===== config.mk =====
export PLATFORM = asap7
export DESIGN_NAME = spi_sb_streamer_flat
export DESIGN_NICKNAME = d
export VERILOG_FILES = /design/src/rtl/spi_sb_streamer_if.sv /design/src/rtl/spi_sb_streamer.sv /design/src/flat_wrapper.sv
export SDC_FILE = /design/constraint.sdc
export NUM_CORES = 1
export LEC_CHECK = 0
export BUFFER_PORTS_ARGS = -buffer_cell BUFx4_ASAP7_75t_R
export CAP_MARGIN = 20
export CORE_MARGIN = 1.2
export CORE_UTILIZATION = 55
export CORNER = BC
export CTS_CLUSTER_DIAMETER = 40
export DETAILED_ROUTE_END_ITERATION = 8
export GPL_TIMING_DRIVEN = 0
export PLACE_DENSITY_LB_ADDON = 0.3
export SYNTH_ARGS = -nofsm -noshare
export SYNTH_HDL_FRONTEND = slang
export SYNTH_SLANG_ARGS = --single-unit

===== constraint.sdc =====
# times in ps, capacitances in fF
create_clock -name sys_clk -period 260 [get_ports sys_clk]
set_clock_uncertainty 15 [all_clocks]
set_input_delay 13 -clock sys_clk [delete_from_list [all_inputs] [get_ports sys_clk]]
set_output_delay 13 -clock sys_clk [all_outputs]
set_load 10 [all_outputs]

===== src/rtl/spi_sb_streamer_if.sv =====
// System-bus port between spi_sb_streamer (initiator) and the hardened SPI IP.
interface spi_sb_streamer_if;
   logic       sb_wr_o;
   logic       sb_stb_o;
   logic [7:0] sb_adr_o;
   logic [7:0] sb_dat_o;
   logic [7:0] sb_dat_i;
   logic       sb_ack_i;

   modport master (
      output sb_wr_o, sb_stb_o, sb_adr_o, sb_dat_o,
      input  sb_dat_i, sb_ack_i
   );

   modport slave (
      input  sb_wr_o, sb_stb_o, sb_adr_o, sb_dat_o,
      output sb_dat_i, sb_ack_i
   );
endinterface


===== src/rtl/spi_sb_streamer.sv =====
// spi_sb_streamer: configures the SPI IP (slave mode) over its system bus,
// then streams result words MSB-first through SPITXDR and drains SPIRXDR.
module spi_sb_streamer #(
   parameter int unsigned WORD_BYTES  = 4,
   parameter logic [7:0]  BASE_ADR    = 8'h00,
   parameter logic [7:0]  CR0_VAL     = 8'h00,
   parameter logic [7:0]  CR1_VAL     = 8'h80,
   parameter logic [7:0]  CR2_VAL     = 8'h00,
   parameter int unsigned ACK_TIMEOUT = 64
) (
   input  logic                    sys_clk,
   input  logic                    rst,
   input  logic [8*WORD_BYTES-1:0] word_in,
   input  logic                    word_valid,
   output logic                    word_ready,
   spi_sb_streamer_if.master       sb,
   output logic [7:0]              rx_byte,
   output logic                    rx_valid,
   output logic                    cfg_done,
   output logic                    busy,
   output logic                    bus_err
);

   localparam int unsigned IW = (WORD_BYTES > 1) ? $clog2(WORD_BYTES) : 1;
   localparam int unsigned CW = (ACK_TIMEOUT > 1) ? $clog2(ACK_TIMEOUT) : 1;
   localparam logic [IW-1:0] IDX_MSB  = IW'(WORD_BYTES - 1);
   localparam logic [CW-1:0] CNT_LAST = CW'(ACK_TIMEOUT - 1);

   localparam logic [3:0] OFF_CR0 = 4'h8;
   localparam logic [3:0] OFF_CR1 = 4'h9;
   localparam logic [3:0] OFF_CR2 = 4'hA;
   localparam logic [3:0] OFF_SR  = 4'hC;
   localparam logic [3:0] OFF_TX  = 4'hD;
   localparam logic [3:0] OFF_RX  = 4'hE;

   localparam int unsigned SR_RRDY = 3;
   localparam int unsigned SR_TRDY = 4;

   typedef enum logic [2:0] {
      CFG0, CFG1, CFG2, IDLE, POLL, RDRX, WRTX, ERR
   } state_t;

   state_t                  state_q, state_d;
   logic                    stb_q, stb_d;
   logic                    wr_q, wr_d;
   logic [7:0]              adr_q, adr_d;
   logic [7:0]              dat_q, dat_d;
   logic [CW-1:0]           cnt_q, cnt_d;
   logic [8*WORD_BYTES-1:0] word_q, word_d;
   logic [IW-1:0]           idx_q, idx_d;
   logic                    busy_q, busy_d;
   logic                    cfg_done_q, cfg_done_d;
   logic                    bus_err_q, bus_err_d;
   logic [7:0]              rx_byte_q, rx_byte_d;
   logic                    rx_valid_q, rx_valid_d;
   logic [3:0]              tmr_q, tmr_d;

   logic                    bus_req;
   logic                    req_wr;
   logic [3:0]              req_off;
   logic [7:0]              req_dat;
   logic                    ack_done;
   logic [7:0]              tx_byte;

   assign word_ready  = cfg_done_q && (state_q == IDLE) && !stb_q;
   assign sb.sb_stb_o = stb_q;
   assign sb.sb_wr_o  = wr_q;
   assign sb.sb_adr_o = adr_q;
   assign sb.sb_dat_o = dat_q;
   assign rx_byte     = rx_byte_q;
   assign rx_valid    = rx_valid_q;
   assign cfg_done    = cfg_done_q;
   assign busy        = busy_q;
   assign bus_err     = bus_err_q;

   // Select the byte addressed by the current index (highest index = MSB).
   always_comb begin
      tx_byte = '0;
      for (int unsigned i = 0; i < WORD_BYTES; i++) begin
         if (idx_q == IW'(i)) tx_byte = word_q[8*i +: 8];
      end
   end

   // Next-state, bus-cycle engine and datapath updates.
   always_comb begin
      state_d    = state_q;
      stb_d      = stb_q;
      wr_d       = wr_q;
      adr_d      = adr_q;
      dat_d      = dat_q;
      cnt_d      = cnt_q;
      word_d     = word_q;
      idx_d      = idx_q;
      busy_d     = busy_q;
      cfg_done_d = cfg_done_q;
      bus_err_d  = bus_err_q;
      rx_byte_d  = rx_byte_q;
      rx_valid_d = 1'b0;
      tmr_d      = '0;
      bus_req    = 1'b0;
      req_wr     = 1'b0;
      req_off    = OFF_SR;
      req_dat    = '0;

      case (state_q)
         CFG0:    begin bus_req = 1'b1; req_wr = 1'b1; req_off = OFF_CR0; req_dat = CR0_VAL; end
         CFG1:    begin bus_req = 1'b1; req_wr = 1'b1; req_off = OFF_CR1; req_dat = CR1_VAL; end
         CFG2:    begin bus_req = 1'b1; req_wr = 1'b1; req_off = OFF_CR2; req_dat = CR2_VAL; end
         POLL:    begin bus_req = 1'b1; req_off = OFF_SR; end
         RDRX:    begin bus_req = 1'b1; req_off = OFF_RX; end
         WRTX:    begin bus_req = 1'b1; req_wr = 1'b1; req_off = OFF_TX; req_dat = tx_byte; end
         default: ;
      endcase

      ack_done = bus_req && stb_q && sb.sb_ack_i;

      // Every bus state enters with stb low, so stb rises one cycle later;
      // that guarantees the idle gap between back-to-back cycles.
      if (bus_req) begin
         if (!stb_q) begin
            stb_d = 1'b1;
            wr_d  = req_wr;
            adr_d = BASE_ADR | {4'h0, req_off};
            dat_d = req_dat;
            cnt_d = '0;
         end else if (sb.sb_ack_i) begin
            stb_d = 1'b0;
         end else if (cnt_q == CNT_LAST) begin
            stb_d      = 1'b0;
            bus_err_d  = 1'b1;
            busy_d     = 1'b0;
            cfg_done_d = 1'b0;
            state_d    = ERR;
         end else begin
            cnt_d = cnt_q + 1'b1;
         end
      end

      case (state_q)
         CFG0: if (ack_done) state_d = CFG1;
         CFG1: if (ack_done) state_d = CFG2;
         CFG2: begin
            if (ack_done) begin
               cfg_done_d = 1'b1;
               state_d    = IDLE;
            end
         end
         IDLE: begin
            if (word_valid && word_ready) begin
               word_d  = word_in;
               idx_d   = IDX_MSB;
               busy_d  = 1'b1;
               state_d = POLL;
            end else if (tmr_q == 4'hF) begin
               state_d = POLL;
            end else begin
               tmr_d = tmr_q + 1'b1;
            end
         end
         POLL: begin
            if (ack_done) begin
               if (sb.sb_dat_i[SR_RRDY])                state_d = RDRX;
               else if (sb.sb_dat_i[SR_TRDY] && busy_q) state_d = WRTX;
               else if (!busy_q)                        state_d = IDLE;
            end
         end
         RDRX: begin
            if (ack_done) begin
               rx_byte_d  = sb.sb_dat_i;
               rx_valid_d = 1'b1;
               state_d    = POLL;
            end
         end
         WRTX: begin
            if (ack_done) begin
               if (idx_q == '0) begin
                  busy_d  = 1'b0;
                  state_d = IDLE;
               end else begin
                  idx_d   = idx_q - 1'b1;
                  state_d = POLL;
               end
            end
         end
         ERR:     state_d = CFG0;
         default: state_d = CFG0;
      endcase
   end

   // State and datapath registers with synchronous reset.
   always_ff @(posedge sys_clk) begin
      if (rst) begin
         state_q    <= CFG0;
         stb_q      <= 1'b0;
         wr_q       <= 1'b0;
         adr_q      <= '0;
         dat_q      <= '0;
         cnt_q      <= '0;
         word_q     <= '0;
         idx_q      <= '0;
         busy_q     <= 1'b0;
         cfg_done_q <= 1'b0;
         bus_err_q  <= 1'b0;
         rx_byte_q  <= '0;
         rx_valid_q <= 1'b0;
         tmr_q      <= '0;
      end else begin
         state_q    <= state_d;
         stb_q      <= stb_d;
         wr_q       <= wr_d;
         adr_q      <= adr_d;
         dat_q      <= dat_d;
         cnt_q      <= cnt_d;
         word_q     <= word_d;
         idx_q      <= idx_d;
         busy_q     <= busy_d;
         cfg_done_q <= cfg_done_d;
         bus_err_q  <= bus_err_d;
         rx_byte_q  <= rx_byte_d;
         rx_valid_q <= rx_valid_d;
         tmr_q      <= tmr_d;
      end
   end

endmodule


===== src/flat_wrapper.sv =====
// flat-port wrapper written by rule: the top's interface ports become plain ports
module spi_sb_streamer_flat 
#(
   parameter int unsigned WORD_BYTES  = 4,
   parameter logic [7:0]  BASE_ADR    = 8'h00,
   parameter logic [7:0]  CR0_VAL     = 8'h00,
   parameter logic [7:0]  CR1_VAL     = 8'h80,
   parameter logic [7:0]  CR2_VAL     = 8'h00,
   parameter int unsigned ACK_TIMEOUT = 64
)
  (sys_clk, rst, word_in, word_valid, word_ready, rx_byte, rx_valid, cfg_done, busy, bus_err, sb_sb_wr_o, sb_sb_stb_o, sb_sb_adr_o, sb_sb_dat_o, sb_sb_dat_i, sb_sb_ack_i);
  spi_sb_streamer_if sb_i ();
  input  logic sys_clk;
  input  logic rst;
  input  logic [8*WORD_BYTES-1:0] word_in;
  input  logic word_valid;
  output logic word_ready;
  output logic [7:0] rx_byte;
  output logic rx_valid;
  output logic cfg_done;
  output logic busy;
  output logic bus_err;
  output wire logic [$bits(sb_i.sb_wr_o)-1:0] sb_sb_wr_o;
  output wire logic [$bits(sb_i.sb_stb_o)-1:0] sb_sb_stb_o;
  output wire logic [$bits(sb_i.sb_adr_o)-1:0] sb_sb_adr_o;
  output wire logic [$bits(sb_i.sb_dat_o)-1:0] sb_sb_dat_o;
  input wire logic [$bits(sb_i.sb_dat_i)-1:0] sb_sb_dat_i;
  input wire logic [$bits(sb_i.sb_ack_i)-1:0] sb_sb_ack_i;
  assign sb_sb_wr_o = sb_i.sb_wr_o;
  assign sb_sb_stb_o = sb_i.sb_stb_o;
  assign sb_sb_adr_o = sb_i.sb_adr_o;
  assign sb_sb_dat_o = sb_i.sb_dat_o;
  assign sb_i.sb_dat_i = sb_sb_dat_i;
  assign sb_i.sb_ack_i = sb_sb_ack_i;
  spi_sb_streamer #(.WORD_BYTES(WORD_BYTES), .BASE_ADR(BASE_ADR), .CR0_VAL(CR0_VAL), .CR1_VAL(CR1_VAL), .CR2_VAL(CR2_VAL), .ACK_TIMEOUT(ACK_TIMEOUT)) u_core (.sys_clk(sys_clk), .rst(rst), .word_in(word_in), .word_valid(word_valid), .word_ready(word_ready), .sb(sb_i), .rx_byte(rx_byte), .rx_valid(rx_valid), .cfg_done(cfg_done), .busy(busy), .bus_err(bus_err));
endmodule

---- After elaboration in Yosys (flattened, before gate mapping) ----
Cells that the tools add are included.
storage, ports and cells
  register bits after elaboration ......... 73
  input bits .............................. 44
  output and inout bits ................... 31
  word-level logic and storage cells ...... 108
cells by class
  add/subtract/negate cells ............... 3
  equality and inequality tests ........... 17
  muxes and demuxes ....................... 50
  bitwise logic cells ..................... 4
  reduce and logical (&&, ||, !) cells .... 20
operator list
  cell                   count
  $mux W3                16
  $mux W8                4
  $pmux W3 S8            1
  $mux W1                19
  $mux W6                3
  $pmux W8 S2            1
  $pmux W3 S5            1
  $eq A3 B3 Y1 const B   4
  $ne A2 B2 Y1 const B   4
  $reduce_and A4 Y1      2
  $reduce_or A4 Y1       2
  $add A6 B1 Y6 const B  1
  $eq A3 B2 Y1 const B   2
  $eq A6 B6 Y1 const B   1
  $logic_and A1 B1 Y1    6
  $mux W2                3
  $reduce_and A2 Y1      3
  $reduce_or A6 Y1       1
  $add A4 B1 Y4 const B  1
  $eq A2 B2 Y1 const B   2
  $eq A4 B4 Y1 const B   1
  $not A1 Y1             4
  $pmux W2 S2            1
  $eq A3 B1 Y1 const B   1
  other kinds (10)       10

---- Logic depth before layout (Yosys ltp) ----
Gate-level depths: netlist (run 1).
  depth in word-level cells ............... 10
  gate-level depth with buffers ........... 8
  depth with buffers taken out ............ 5

---- Worst setup path after synthesis (run 1) ----
Ideal clock, no wire load.
  path kind ............................... reg-to-reg
  from .................................... register u_core.state_q[0]
  to ...................................... register u_core.idx_q[0]
  library setup time ...................... 15.4 ps
  arrival ................................. 179.9 ps
  data required time ...................... 229.6 ps
  setup slack ............................. 49.7 ps
  stages on the path, launching flop included .. 8
  period minus slack after synthesis ...... 210.3 ps
  cell sequence ........................... DFFHQNx1 -> OR2x2 -> BUFx6f -> OR5x1 -> BUFx6f -> BUFx12f -> OA211x2 -> NOR2x2
between the ends
  longest elaborated chain between the ends .. 7
  elaborated cells on any way between the ends .. 20
  classes of those cells .................. 9 x eq/ne; 2 x mux; 9 x reduce/logical
ends and longest elaborated chain
  item                                  RTL line                RTL
  start: declaration                    spi_sb_streamer.sv:43   state_t state_q, state_d;
  start signal: assignment              spi_sb_streamer.sv:208  state_q <= state_d;
  $eq A3 B1 Y1 (tied with other cells)  spi_sb_streamer.sv:105  case (state_q)
  $reduce_or A6 Y1 (no source line)     -
  $mux W1                               spi_sb_streamer.sv:105
  $logic_and A1 B1 Y1 (2 in a row)      spi_sb_streamer.sv:115  ack_done = bus_req && stb_q && sb.sb_ack_i;
  $ne A2 B1 Y1 (no source line)         -
  $reduce_and A4 Y1 (no source line)    -
  end signal: assignment                spi_sb_streamer.sv:215  idx_q <= idx_d;
  end: declaration                      spi_sb_streamer.sv:50   logic [IW-1:0] idx_q, idx_d;
Parallel ways exist; a longest one is shown, timed or not.
A chain may end at the register's enable or synchronous reset.

---- Worst setup path after layout (run 1) ----
  from .................................... register u_core.state_q[1]
  to ...................................... output word_ready
between the ends
  longest elaborated chain between the ends .. 3
ends and longest elaborated chain
  item                              RTL line               RTL
  $eq A3 B2 Y1                      spi_sb_streamer.sv:65  assign word_ready = cfg_done_q && (state_q == IDLE) && !stb_q;
  $logic_and A1 B1 Y1 (2 in a row)  spi_sb_streamer.sv:65
  end: declaration                  flat_wrapper.sv:17     output logic word_ready;
No other way between the ends.

==> flow_summary_export.csv, run 1 <==
group,metric,value,unit
global_route,grt_pass1_wl,2.05,mm
floorplan,core_area,91.3,sq um
yosys,synthTopCellsByArea,"DFFHQNx1 (41%), OA211x2 (13%), NAND2x1 (10%)",
pwr,p_leak,49.4,nW
yosys,ys.flop_type,"DFFHQNx1",
sta,fin_crit_sh,95.9,%
final_layout,finalNetCount,652,
sta,finalSetupViolCount,0,
clock_network,cts_tree,"done",
final_layout,area.growth.synth_to_final,38.7,%
floorplan,die_h,12.1,microns
flow_run,cap_violations,0,
final_layout,layout.cells.non_filler,683,
global_route,grt_pass1_vias,4423,
yosys,synth_top_area_share,40.9,%
final_layout,seq_area,21.3,sq um
placed_design,placedCellCount,542,
yosys,ys_seq_elements,73,
sta,max_slew_margin,77.1,%
clock_network,cts-root-buf,"BUFx2",
sta,worstMarginPinSlew,73.4,ps
setup_path,cp.required,232,ps
setup_path,startpoint_type,"flip-flop",
setup_path,critPathMaxStageDelay,46,ps
outcome,status,"finished clean",
setup_path,crit_path_max_fanout,10,
setup_path,endpoint_kind,"primary output",
floorplan,start_util,57.0,%
routing,initialDrtViolationCount,124,
yosys,syn_inst,400,
clock_network,clock_latency,49,ps
clock_network,ctsLongestPathBuffers,2,
routing,dr_total_vias,4599,
floorplan,die_area,147,sq um
yosys,yosysTopAreaCell,"DFFHQNx1",
placed_design,gp_congestion,0.591,
pwr,power-per-cell-area,11800,mW/mm^2
setup_path,worstSetupPathType,"flip-flop to primary output",
sta,report.final.slew_viol_count,0,
sta,rsz0062_at_grt,"no",
routing,drt-vias-per-instance,6.73,
yosys,synth.most_common_cell,"DFFHQNx1",
floorplan,ios,75,
pwr,power,852,uW
min_path,hold_path.class,"input pin to flip-flop",
clock_network,cts.clk_slew.worst_paths,30,ps
sta,finalCriticalPeriod,249,ps
placed_design,hpwl,805,microns
final_layout,fin_util,79.1,%
setup_path,worstRegToRegCells,8,
yosys,async_flop_share,0,%
routing,m2_length,410,microns
routing,m3_length,706,microns
yosys,netlist_top_cells_count,"DFFHQNx1 (73), NAND2x1 (60), OA211x2 (56)",
placed_design,io_buffers,69,
routing,wl_m4,120,microns
routing,wire_per_inst,1.89,microns
global_route,gr-total-overflow,0,
yosys,syn_area,52.1,sq um
yosys,yosysWarningCount,1,
routing,firstDrtPassIters,4,
sta,tns,0,ps
setup_path,cp.arrival,221,ps
clock_network,cts.sinks,73,
yosys,synth.avg_cell_area,0.130,sq um
setup_path,slowest_stage,"DFFHQNx1",
final_layout,fillCellCount,393,
global_route,grt_usage,10.6,%
min_path,hold-path-cell-count,5,
yosys,synth_seq_area_share,40.9,%
pwr,vdd_drop_max,4660,uV
setup_path,crit_chain,"BUFx2 -> NOR2x1 -> AND2x2 -> AND3x1 -> BUFx4",
routing,drc,0,
floorplan,rows,35,
yosys,yosys.cell_types.count,31,
global_route,grt_max_degree,14,
routing,routed_wl,1.29,mm
sta,hold_viol_final,0,
final_layout,antennaDiodeCount,0,
clock_network,cts-buffers-inserted,9,
clock_network,ctsHtreeMaxLevel,3,
floorplan,die_x,12.1,microns
routing,drtAntennaViolNets,0,
final_layout,drive_gt1_share,54.2,%
final_layout,multi_input_area,25.6,sq um
sta,max_freq,4.01,GHz
-- metrics by stage --
| stage | setup WS [ps] | instance area, sq um | hold slack (ps) |
|---|---|---|---|
| floorplan | 49.7 | 52.2 | 9.08 |
| global placement | 42.7 | 61.3 | 17.8 |
| detailed placement | 40.5 | 61.3 | 18.1 |
| CTS | 11.6 | 71.3 | -27.3 |
| global route | 3.77 | 72.2 | 1.19 |
| finish | 10.7 | 72.2 | 2.97 |
-- area by class of cell --
| cell class | instances | area share, % |
|---|---|---|
| well taps | 70 | 2.83 |
| repair buffers | 194 | 22.4 |
| multi-input cells | 245 | 35.4 |
| inverters | 48 | 2.95 |
| tie cells | 4 | 0.242 |
| plain buffers | 33 | 4.24 |
| clock buffers | 12 | 2.00 |
| flip-flops and latches | 73 | 29.5 |
| clock inverters | 4 | 0.505 |
-- timing repair --
action                    in CTS  in global routing
hold endpoints to repair      59                  5
setup buffers                  0                  0
hold buffers                 112                 13
gates resized for setup        0                  0
-- critical path: cells and delay by family (launching register included) --
family,cells,cell delay (ps)
buffers and inverters,2,54
flip-flops,1,46
AND/OR/NAND/NOR,3,72
-- power by group --
part	switching [mW]	leakage, nW	internal (mW)
sequential	0.00275	12.0	0.424
combinational	0.0520	36.0	0.0604
clock	0.168	1.44	0.144
total	0.223	49.4	0.629
-- cell families (layout without fill, tap and decap cells) --
kind of cell	Yosys count	after routing	synth area share, %
other	1	4	0.0840
buffers and inverters	81	291	9.96
and+or+nand+nor	123	123	21.6
xor gates and xnor gates	2	2	0.616
AOI/OAI and AO/OA	120	120	26.9
DFF	73	73	40.9
-- state kept, by name, summed over array words and instances (netlist names) --
name / flops
u_core.word_q: 32
u_core.rx_byte: 8
u_core.sb.sb_dat_o: 8
u_core.cnt_q: 6
u_core.sb.sb_adr_o: 4
u_core.tmr_q: 4
u_core.state_q: 3
u_core.idx_q: 2
u_core.bus_err: 1
u_core.busy: 1
u_core.cfg_done: 1
u_core.rx_valid: 1
u_core.sb.sb_stb_o: 1
u_core.sb.sb_wr_o: 1
-- per-layer routing --
metal  vias up  track usage, %  part of all wire (%)
M1        1794               -                     -
M2        2403            20.7                    32
M3         334            23.6                    55
M4          68            2.89                   9.3
M5           0            3.89                   4.3
M6           0               0                     0
M7           -               0                     0
-- placed cells by master (no fill, tap or decap), types with 13 or more instances in the layout --
cell type / count
NAND2x1: 60
DFFHQNx1: 73
AO21x1: 18
OA211x2: 56
OR3x1: 13
OR2x2: 13
BUFx2: 154
INVx1: 47
BUFx4: 69
-- worst paths after layout --
| path | startpoint | endpoint | slack, ps |
|---|---|---|---|
| worst min-delay path | rst | u_core.sb.sb_wr_o | 3 |
| worst min register to register | u_core.sb.sb_adr_o[3] | u_core.sb.sb_adr_o[3] | 23 |
| worst max-delay path | u_core.state_q[1] | word_ready | 11 |
| worst max register to register | u_core.state_q[0] | u_core.word_q[14] | 23 |
Note: power is estimated with default switching activity, not from simulation.
==> run 2: changes to the inputs <==
- ABC_AREA: unset -> 1
- CORE_MARGIN: 1.2 -> 2
==> run 2 against run 1 <==
Clock power rose by 15%; largest cell class unchanged; largest power group unchanged; non-clock buffer count shrank 7; critical path depth grew 3; sequential power barely moved; critical path type is now flip-flop to flip-flop; die area is 32% higher; critical endpoint is now u_core.word_q[26].
==> flow_summary_export.csv, run 2 <==
group,metric,value,unit
outcome,status,"finished clean",
setup_path,r2r_slack,15,ps
pwr,power-per-cell-area,11900,mW/mm^2
clock_network,cts_resized,0,
clock_network,ctsLongestPathBuffers,2,
yosys,synthAdderAreaFrac,0,%
routing,dr_total_vias,4544,
yosys,netlist_top_cells_count,"INVx1 (77), DFFHQNx1 (73), NAND2x1 (69)",
final_layout,drive_gt1_share,47.4,%
final_layout,postLayoutCellArea,75.5,sq um
placed_design,preCtsSetupSlack,33.5,ps
min_path,hold_start,"sb_sb_dat_i[3]",
pwr,vdd_drop_max,6100,uV
yosys,synth.most_common_cell,"INVx1",
sta,report.final.slew_viol_count,0,
yosys,yosysWarningCount,1,
setup_path,crit_path_max_fanout,10,
final_layout,top_register,"u_core.word_q",
routing,drtAntennaViolNets,0,
sta,max_slew_margin,78.5,%
routing,m3_length,698,microns
setup_path,r2r_end,"u_core.word_q[26]",
setup_path,worstRegToRegCells,8,
yosys,synth_top_area_share,39.1,%
setup_path,cp.required,287,ps
sta,whs,0.545,ps
final_layout,fillCellCount,428,
min_path,hold_path.class,"input pin to flip-flop",
final_layout,largest_register_ffs,32,
yosys,syn_inst,439,
setup_path,worstSetupPathType,"flip-flop to flip-flop",
floorplan,rows,36,
clock_network,ctsHtreeMaxLevel,3,
sta,worstMarginPinSlew,68.8,ps
placed_design,place_area,63.7,sq um
clock_network,cts-root-buf,"BUFx2",
min_path,min_to,"u_core.state_q[1]",
global_route,grt_usage,8.55,%
clock_network,clock_latency,51,ps
final_layout,area.growth.synth_to_final,38.7,%
yosys,syn_area,54.4,sq um
setup_path,cp.arrival,272,ps
global_route,grt_pass1_wl,2.17,mm
yosys,synth.avg_cell_area,0.124,sq um
routing,firstDrtPassIters,4,
clock_network,cts.clk_slew.worst_paths,32,ps
sta,hold_viol_final,0,
setup_path,worstReg2RegStart,"u_core.state_q[1]",
floorplan,start_util,56.6,%
routing,drc,0,
placed_design,hpwl,896,microns
global_route,grt_pass1_vias,4469,
setup_path,endpoint_kind,"flip-flop",
routing,wire_per_inst,1.87,microns
yosys,yosys.area_share.simple,23.9,%
pwr,p_leak,48.7,nW
yosys,synth_xor_area_share,0.295,%
floorplan,ios,75,
routing,m2_length,484,microns
yosys,synthTopCellsByArea,"DFFHQNx1 (39%), NAND2x1 (11%), OA211x2 (8.8%)",
sta,tns,0,ps
routing,wl_m4,129,microns
final_layout,finalNetCount,693,
setup_path,crit_chain,"NOR2x2 -> NAND2x2 -> NOR2x2 -> NAND2x2 -> BUFx6f -> BUFx2 -> OA211x2 -> BUFx2",
setup_path,cp-startpoint,"u_core.state_q[1]",
yosys,synth_seq_area_share,39.1,%
sta,setup_ws,15.1,ps
yosys,async_flop_share,0,%
yosys,yosys.cell_types.count,26,
routing,routed_wl,1.36,mm
sta,max_freq,4.08,GHz
global_route,gr-total-overflow,0,
placed_design,io_buffers,69,
floorplan,core_area,96.1,sq um
setup_path,slowest_stage,"DFFHQNx1",
setup_path,startpoint_type,"flip-flop",
placed_design,placedCellCount,583,
placed_design,gp_congestion,0.585,
global_route,grt_max_degree,16,
yosys,ys_seq_elements,73,
sta,rsz0062_at_grt,"no",
yosys,yosysTopAreaCell,"DFFHQNx1",
floorplan,die_h,13.9,microns
final_layout,seq_area,21.3,sq um
routing,initialDrtViolationCount,86,
clock_network,cts-buffers-inserted,9,
setup_path,critPathMaxStageDelay,60,ps
floorplan,die_x,13.9,microns
final_layout,mostFrequentLayoutCells,"BUFx2 (155), INVx1 (77), DFFHQNx1 (73), NAND2x1 (69), BUFx4 (69)",
final_layout,multi_input_area,27.6,sq um
yosys,synth_comb_area_leader,"compound AO/OA/AOI/OAI gates",
sta,finalCriticalPeriod,245,ps
clock_network,cts_tree,"done",
clock_network,cts.sinks,73,
final_layout,layout_commonest_cell,"BUFx2",
min_path,hold-path-cell-count,6,
floorplan,die_area,194,sq um
yosys,synth_compound_area_share,26.6,%
yosys,ys.flop_type,"DFFHQNx1",
sta,fin_crit_sh,94.2,%
final_layout,antennaDiodeCount,0,
sta,finalSetupViolCount,0,
final_layout,layout.cells.non_filler,726,
routing,drt-vias-per-instance,6.26,
flow_run,cap_violations,0,
-- run 2: cell types whose count changed in the layout (fill, tap and decap cells not counted), sizes merged, moves of 8 or more --
cell,before,now
OA21,5,13
OR3,13,0
INV,52,81
OA211,56,41
AO22,0,16
AOI21,8,18
AO32,8,0
BUF,239,231
NAND2,60,75
OR2,13,0
NOR2,8,41
-- run 2: through the flow --
step / total power, mW / util, %
final: 0.897 / 78.6
after global routing: 0.916 / 78.6
after CTS: 0.892 / 78.1
after detailed placement: 0.525 / 66.3
after global placement: 0.524 / 66.3
after floorplan: 0.492 / -
-- run 2: layer usage --
metal	GRT usage (%)	vias to the layer above	part of all wire, %
M1	-	1838	-
M2	17.5	2381	36
M3	18.7	270	51
M4	2.85	55	9.5
M5	2.11	0	3.2
M6	0	0	0
M7	0	-	0
-- run 2: cells by family after synthesis --
kind of cell,after synthesis
AND/OR/NAND/NOR,138
AO/OA/AOI/OAI,124
buffers and inverters,102
flip-flops,73
XOR/XNOR,1
other,1
-- run 2: final cells by class --
class	count	area share [%]
Clock buffer	11	2.03
Tap cell	72	2.78
Multi-Input combinational cell	263	36.6
Sequential cell	73	28.2
Inverter	78	4.58
Clock inverter	5	1.33
Timing Repair Buffer	196	21.6
Buffer	24	2.65
Tie cell	4	0.232
-- run 2: worst max-delay path by stage --
| stage | slack [ps] | depth (start not counted) | to |
|---|---|---|---|
| after floorplan | 31 | 8 | u_core.word_q[17] |
| after global placement | 34 | 7 | u_core.word_q[26] |
| after detailed placement | 34 | 7 | u_core.word_q[1] |
| after CTS | 20 | 8 | u_core.word_q[27] |
| after global routing | 8 | 8 | u_core.word_q[26] |
| final | 15 | 8 | u_core.word_q[26] |
-- run 2: repair_timing --
| item | in CTS | in global routing |
|---|---|---|
| setup endpoints to repair | 0 | 0 |
| hold buffers | 121 | 6 |
| setup buffers | 0 | 0 |
| endpoints found under the hold margin | 66 | 7 |
-- run 2: power breakdown --
group / total (mW) / switching (mW) / internal [mW]
clock network: 0.359 / 0.189 / 0.170
registers: 0.426 / 0.00187 / 0.424
logic: 0.112 / 0.0535 / 0.0584
total: 0.897 / 0.245 / 0.653
-- run 2: worst max-delay path, delay by kind of cell (launching register included) --
kind	cells	cell delay [ps]
DFF	1	60
and+or+nand+nor	4	75
AOI/OAI and AO/OA	1	24
buffers and inverters	3	57
==> run 3: changes to the inputs <==
- ABC_AREA: 1 -> 0
- SKIP_CTS_REPAIR_TIMING: unset -> 1
==> run 3 against run 2 <==
The flow now finishes with violations (hold timing); power decreased by 9.0%; sequential power about the same; critical path type is now flip-flop to primary output; register-to-register slack improved by 9.6 ps; largest power group unchanged; die area decreased by 3.0%; clock-buffer cell count increased by 2; combinational power about the same.
==> flow_summary_export.csv, run 3 (synthesis gave the netlist of run 1 again) <==
group,metric,value,unit
outcome,status,"complete, but fails checks",
routing,routed_wl,1.36,mm
clock_network,cts.clk_slew.worst_paths,27,ps
sta,max_freq,4.01,GHz
setup_path,cp.arrival,222,ps
setup_path,cp.required,232,ps
final_layout,finalNetCount,641,
routing,initialDrtViolationCount,162,
clock_network,cts_tree,"done",
global_route,gr-total-overflow,0,
clock_network,cts.sinks,73,
placed_design,placedCellCount,542,
setup_path,worstReg2RegStart,"u_core.state_q[0]",
floorplan,die_h,13.7,microns
routing,wire_per_inst,2.03,microns
setup_path,endpoint_kind,"primary output",
floorplan,die_area,189,sq um
setup_path,r2r_slack,25,ps
pwr,power-per-cell-area,11500,mW/mm^2
routing,firstDrtPassIters,4,
min_path,hold_start,"word_in[2]",
setup_path,endpoint,"word_ready",
sta,tns,0,ps
sta,finalCriticalPeriod,250,ps
final_layout,area.growth.synth_to_final,36.6,%
floorplan,ios,75,
setup_path,crit_path_max_fanout,10,
global_route,grt_pass1_wl,1.81,mm
sta,max_slew_margin,77.1,%
sta,worstMarginPinSlew,73.3,ps
global_route,grt_usage,7.24,%
floorplan,core_area,91.3,sq um
sta,report.final.slew_viol_count,0,
min_path,hold_path.class,"input pin to flip-flop",
clock_network,ctsHtreeMaxLevel,3,
final_layout,postLayoutCellArea,71.2,sq um
clock_network,ctsLongestPathBuffers,2,
global_route,grt_pass1_vias,3696,
final_layout,largest_register_ffs,32,
final_layout,layout.cells.non_filler,672,
outcome,violations,"hold timing",
clock_network,cts-root-buf,"BUFx2",
setup_path,startpoint_type,"flip-flop",
placed_design,io_buffers,69,
pwr,vdd_drop_max,3590,uV
placed_design,gp_congestion,0.592,
sta,whs,-24.7,ps
routing,drt-vias-per-instance,6.85,
floorplan,start_util,57.0,%
routing,drtAntennaViolNets,0,
sta,rsz0062_at_grt,"no",
routing,dr_total_vias,4600,
final_layout,fillCellCount,430,
flow_run,cap_violations,0,
setup_path,worstRegToRegCells,8,
sta,fin_crit_sh,96.0,%
final_layout,antennaDiodeCount,0,
clock_network,cts-buffers-inserted,9,
setup_path,worstSetupPathType,"flip-flop to primary output",
setup_path,cp-startpoint,"u_core.state_q[1]",
setup_path,r2r_end,"u_core.word_q[9]",
clock_network,clock_latency,48,ps
placed_design,hpwl,878,microns
sta,finalSetupViolCount,0,
placed_design,place_area,61.3,sq um
final_layout,top_register,"u_core.word_q",
final_layout,drive_gt1_share,53.3,%
floorplan,rows,35,
sta,hold_viol_final,4,
global_route,grt_max_degree,13,
final_layout,layout_commonest_cell,"BUFx2",
pwr,power,817,uW
routing,drc,0,
floorplan,die_x,13.7,microns
final_layout,mostFrequentLayoutCells,"BUFx2 (144), DFFHQNx1 (73), BUFx4 (69), NAND2x1 (60), OA211x2 (56)",
pwr,p_leak,48.5,nW
-- run 3: area by class of cell --
cell class	count	area (sq um)	area share (%)
tap	70	2.04	2.87
multi-input combinational	245	25.6	35.9
buffer	33	3.06	4.30
clock inverter	3	0.248	0.348
inverter	48	2.13	2.99
sequential	73	21.3	29.9
timing repair buffer	183	15.4	21.6
tie	4	0.175	0.246
clock buffer	13	1.31	1.84
-- run 3: routing by layer --
| metal | wire [microns] | vias up | GRT usage, % |
|---|---|---|---|
| M7 | 0 | - | 0 |
| M6 | 0 | 0 | 0 |
| M5 | 64 | 0 | 2.68 |
| M4 | 134 | 74 | 3.36 |
| M3 | 735 | 306 | 14.4 |
| M2 | 427 | 2448 | 14.9 |
| M1 | - | 1772 | - |
-- run 3: worst min-delay path by stage --
stage                   endpoint  slack, ps  cells after the start
6_report        u_core.word_q[2]        -25                      2
5_1_grt         u_core.word_q[2]        -28                      2
4_1_cts          u_core.tmr_q[3]        -34                      2
3_5_place_dp   u_core.sb.sb_wr_o         18                      2
3_3_place_gp     u_core.tmr_q[3]         18                      2
2_1_floorplan  u_core.rx_byte[0]          9                      1
-- run 3: where the power goes --
| part | leakage [nW] | total (mW) | switching [mW] | internal, mW |
|---|---|---|---|---|
| logic | 35.4 | 0.111 | 0.0519 | 0.0590 |
| registers | 12.0 | 0.427 | 0.00287 | 0.424 |
| clock network | 1.16 | 0.279 | 0.159 | 0.120 |
-- run 3: stage by stage --
step | hold WS, ps | worst slack [ps] | util, %
2_1_floorplan | 9.08 | 49.7 | -
3_3_place_gp | 17.7 | 43.0 | 67.1
3_5_place_dp | 18.3 | 40.4 | 67.1
4_1_cts | -34.1 | 11.7 | 68.8
5_1_grt | -28.0 | 2.13 | 77.9
6_report | -24.7 | 10.5 | 77.9
-- run 3: worst max-delay path, cell delays in order, from the launching register on --
cell      delay, ps
DFFHQNx1         46
BUFx2            29
NOR2x1           27
AND2x2           26
AND3x1           19
BUFx4            25
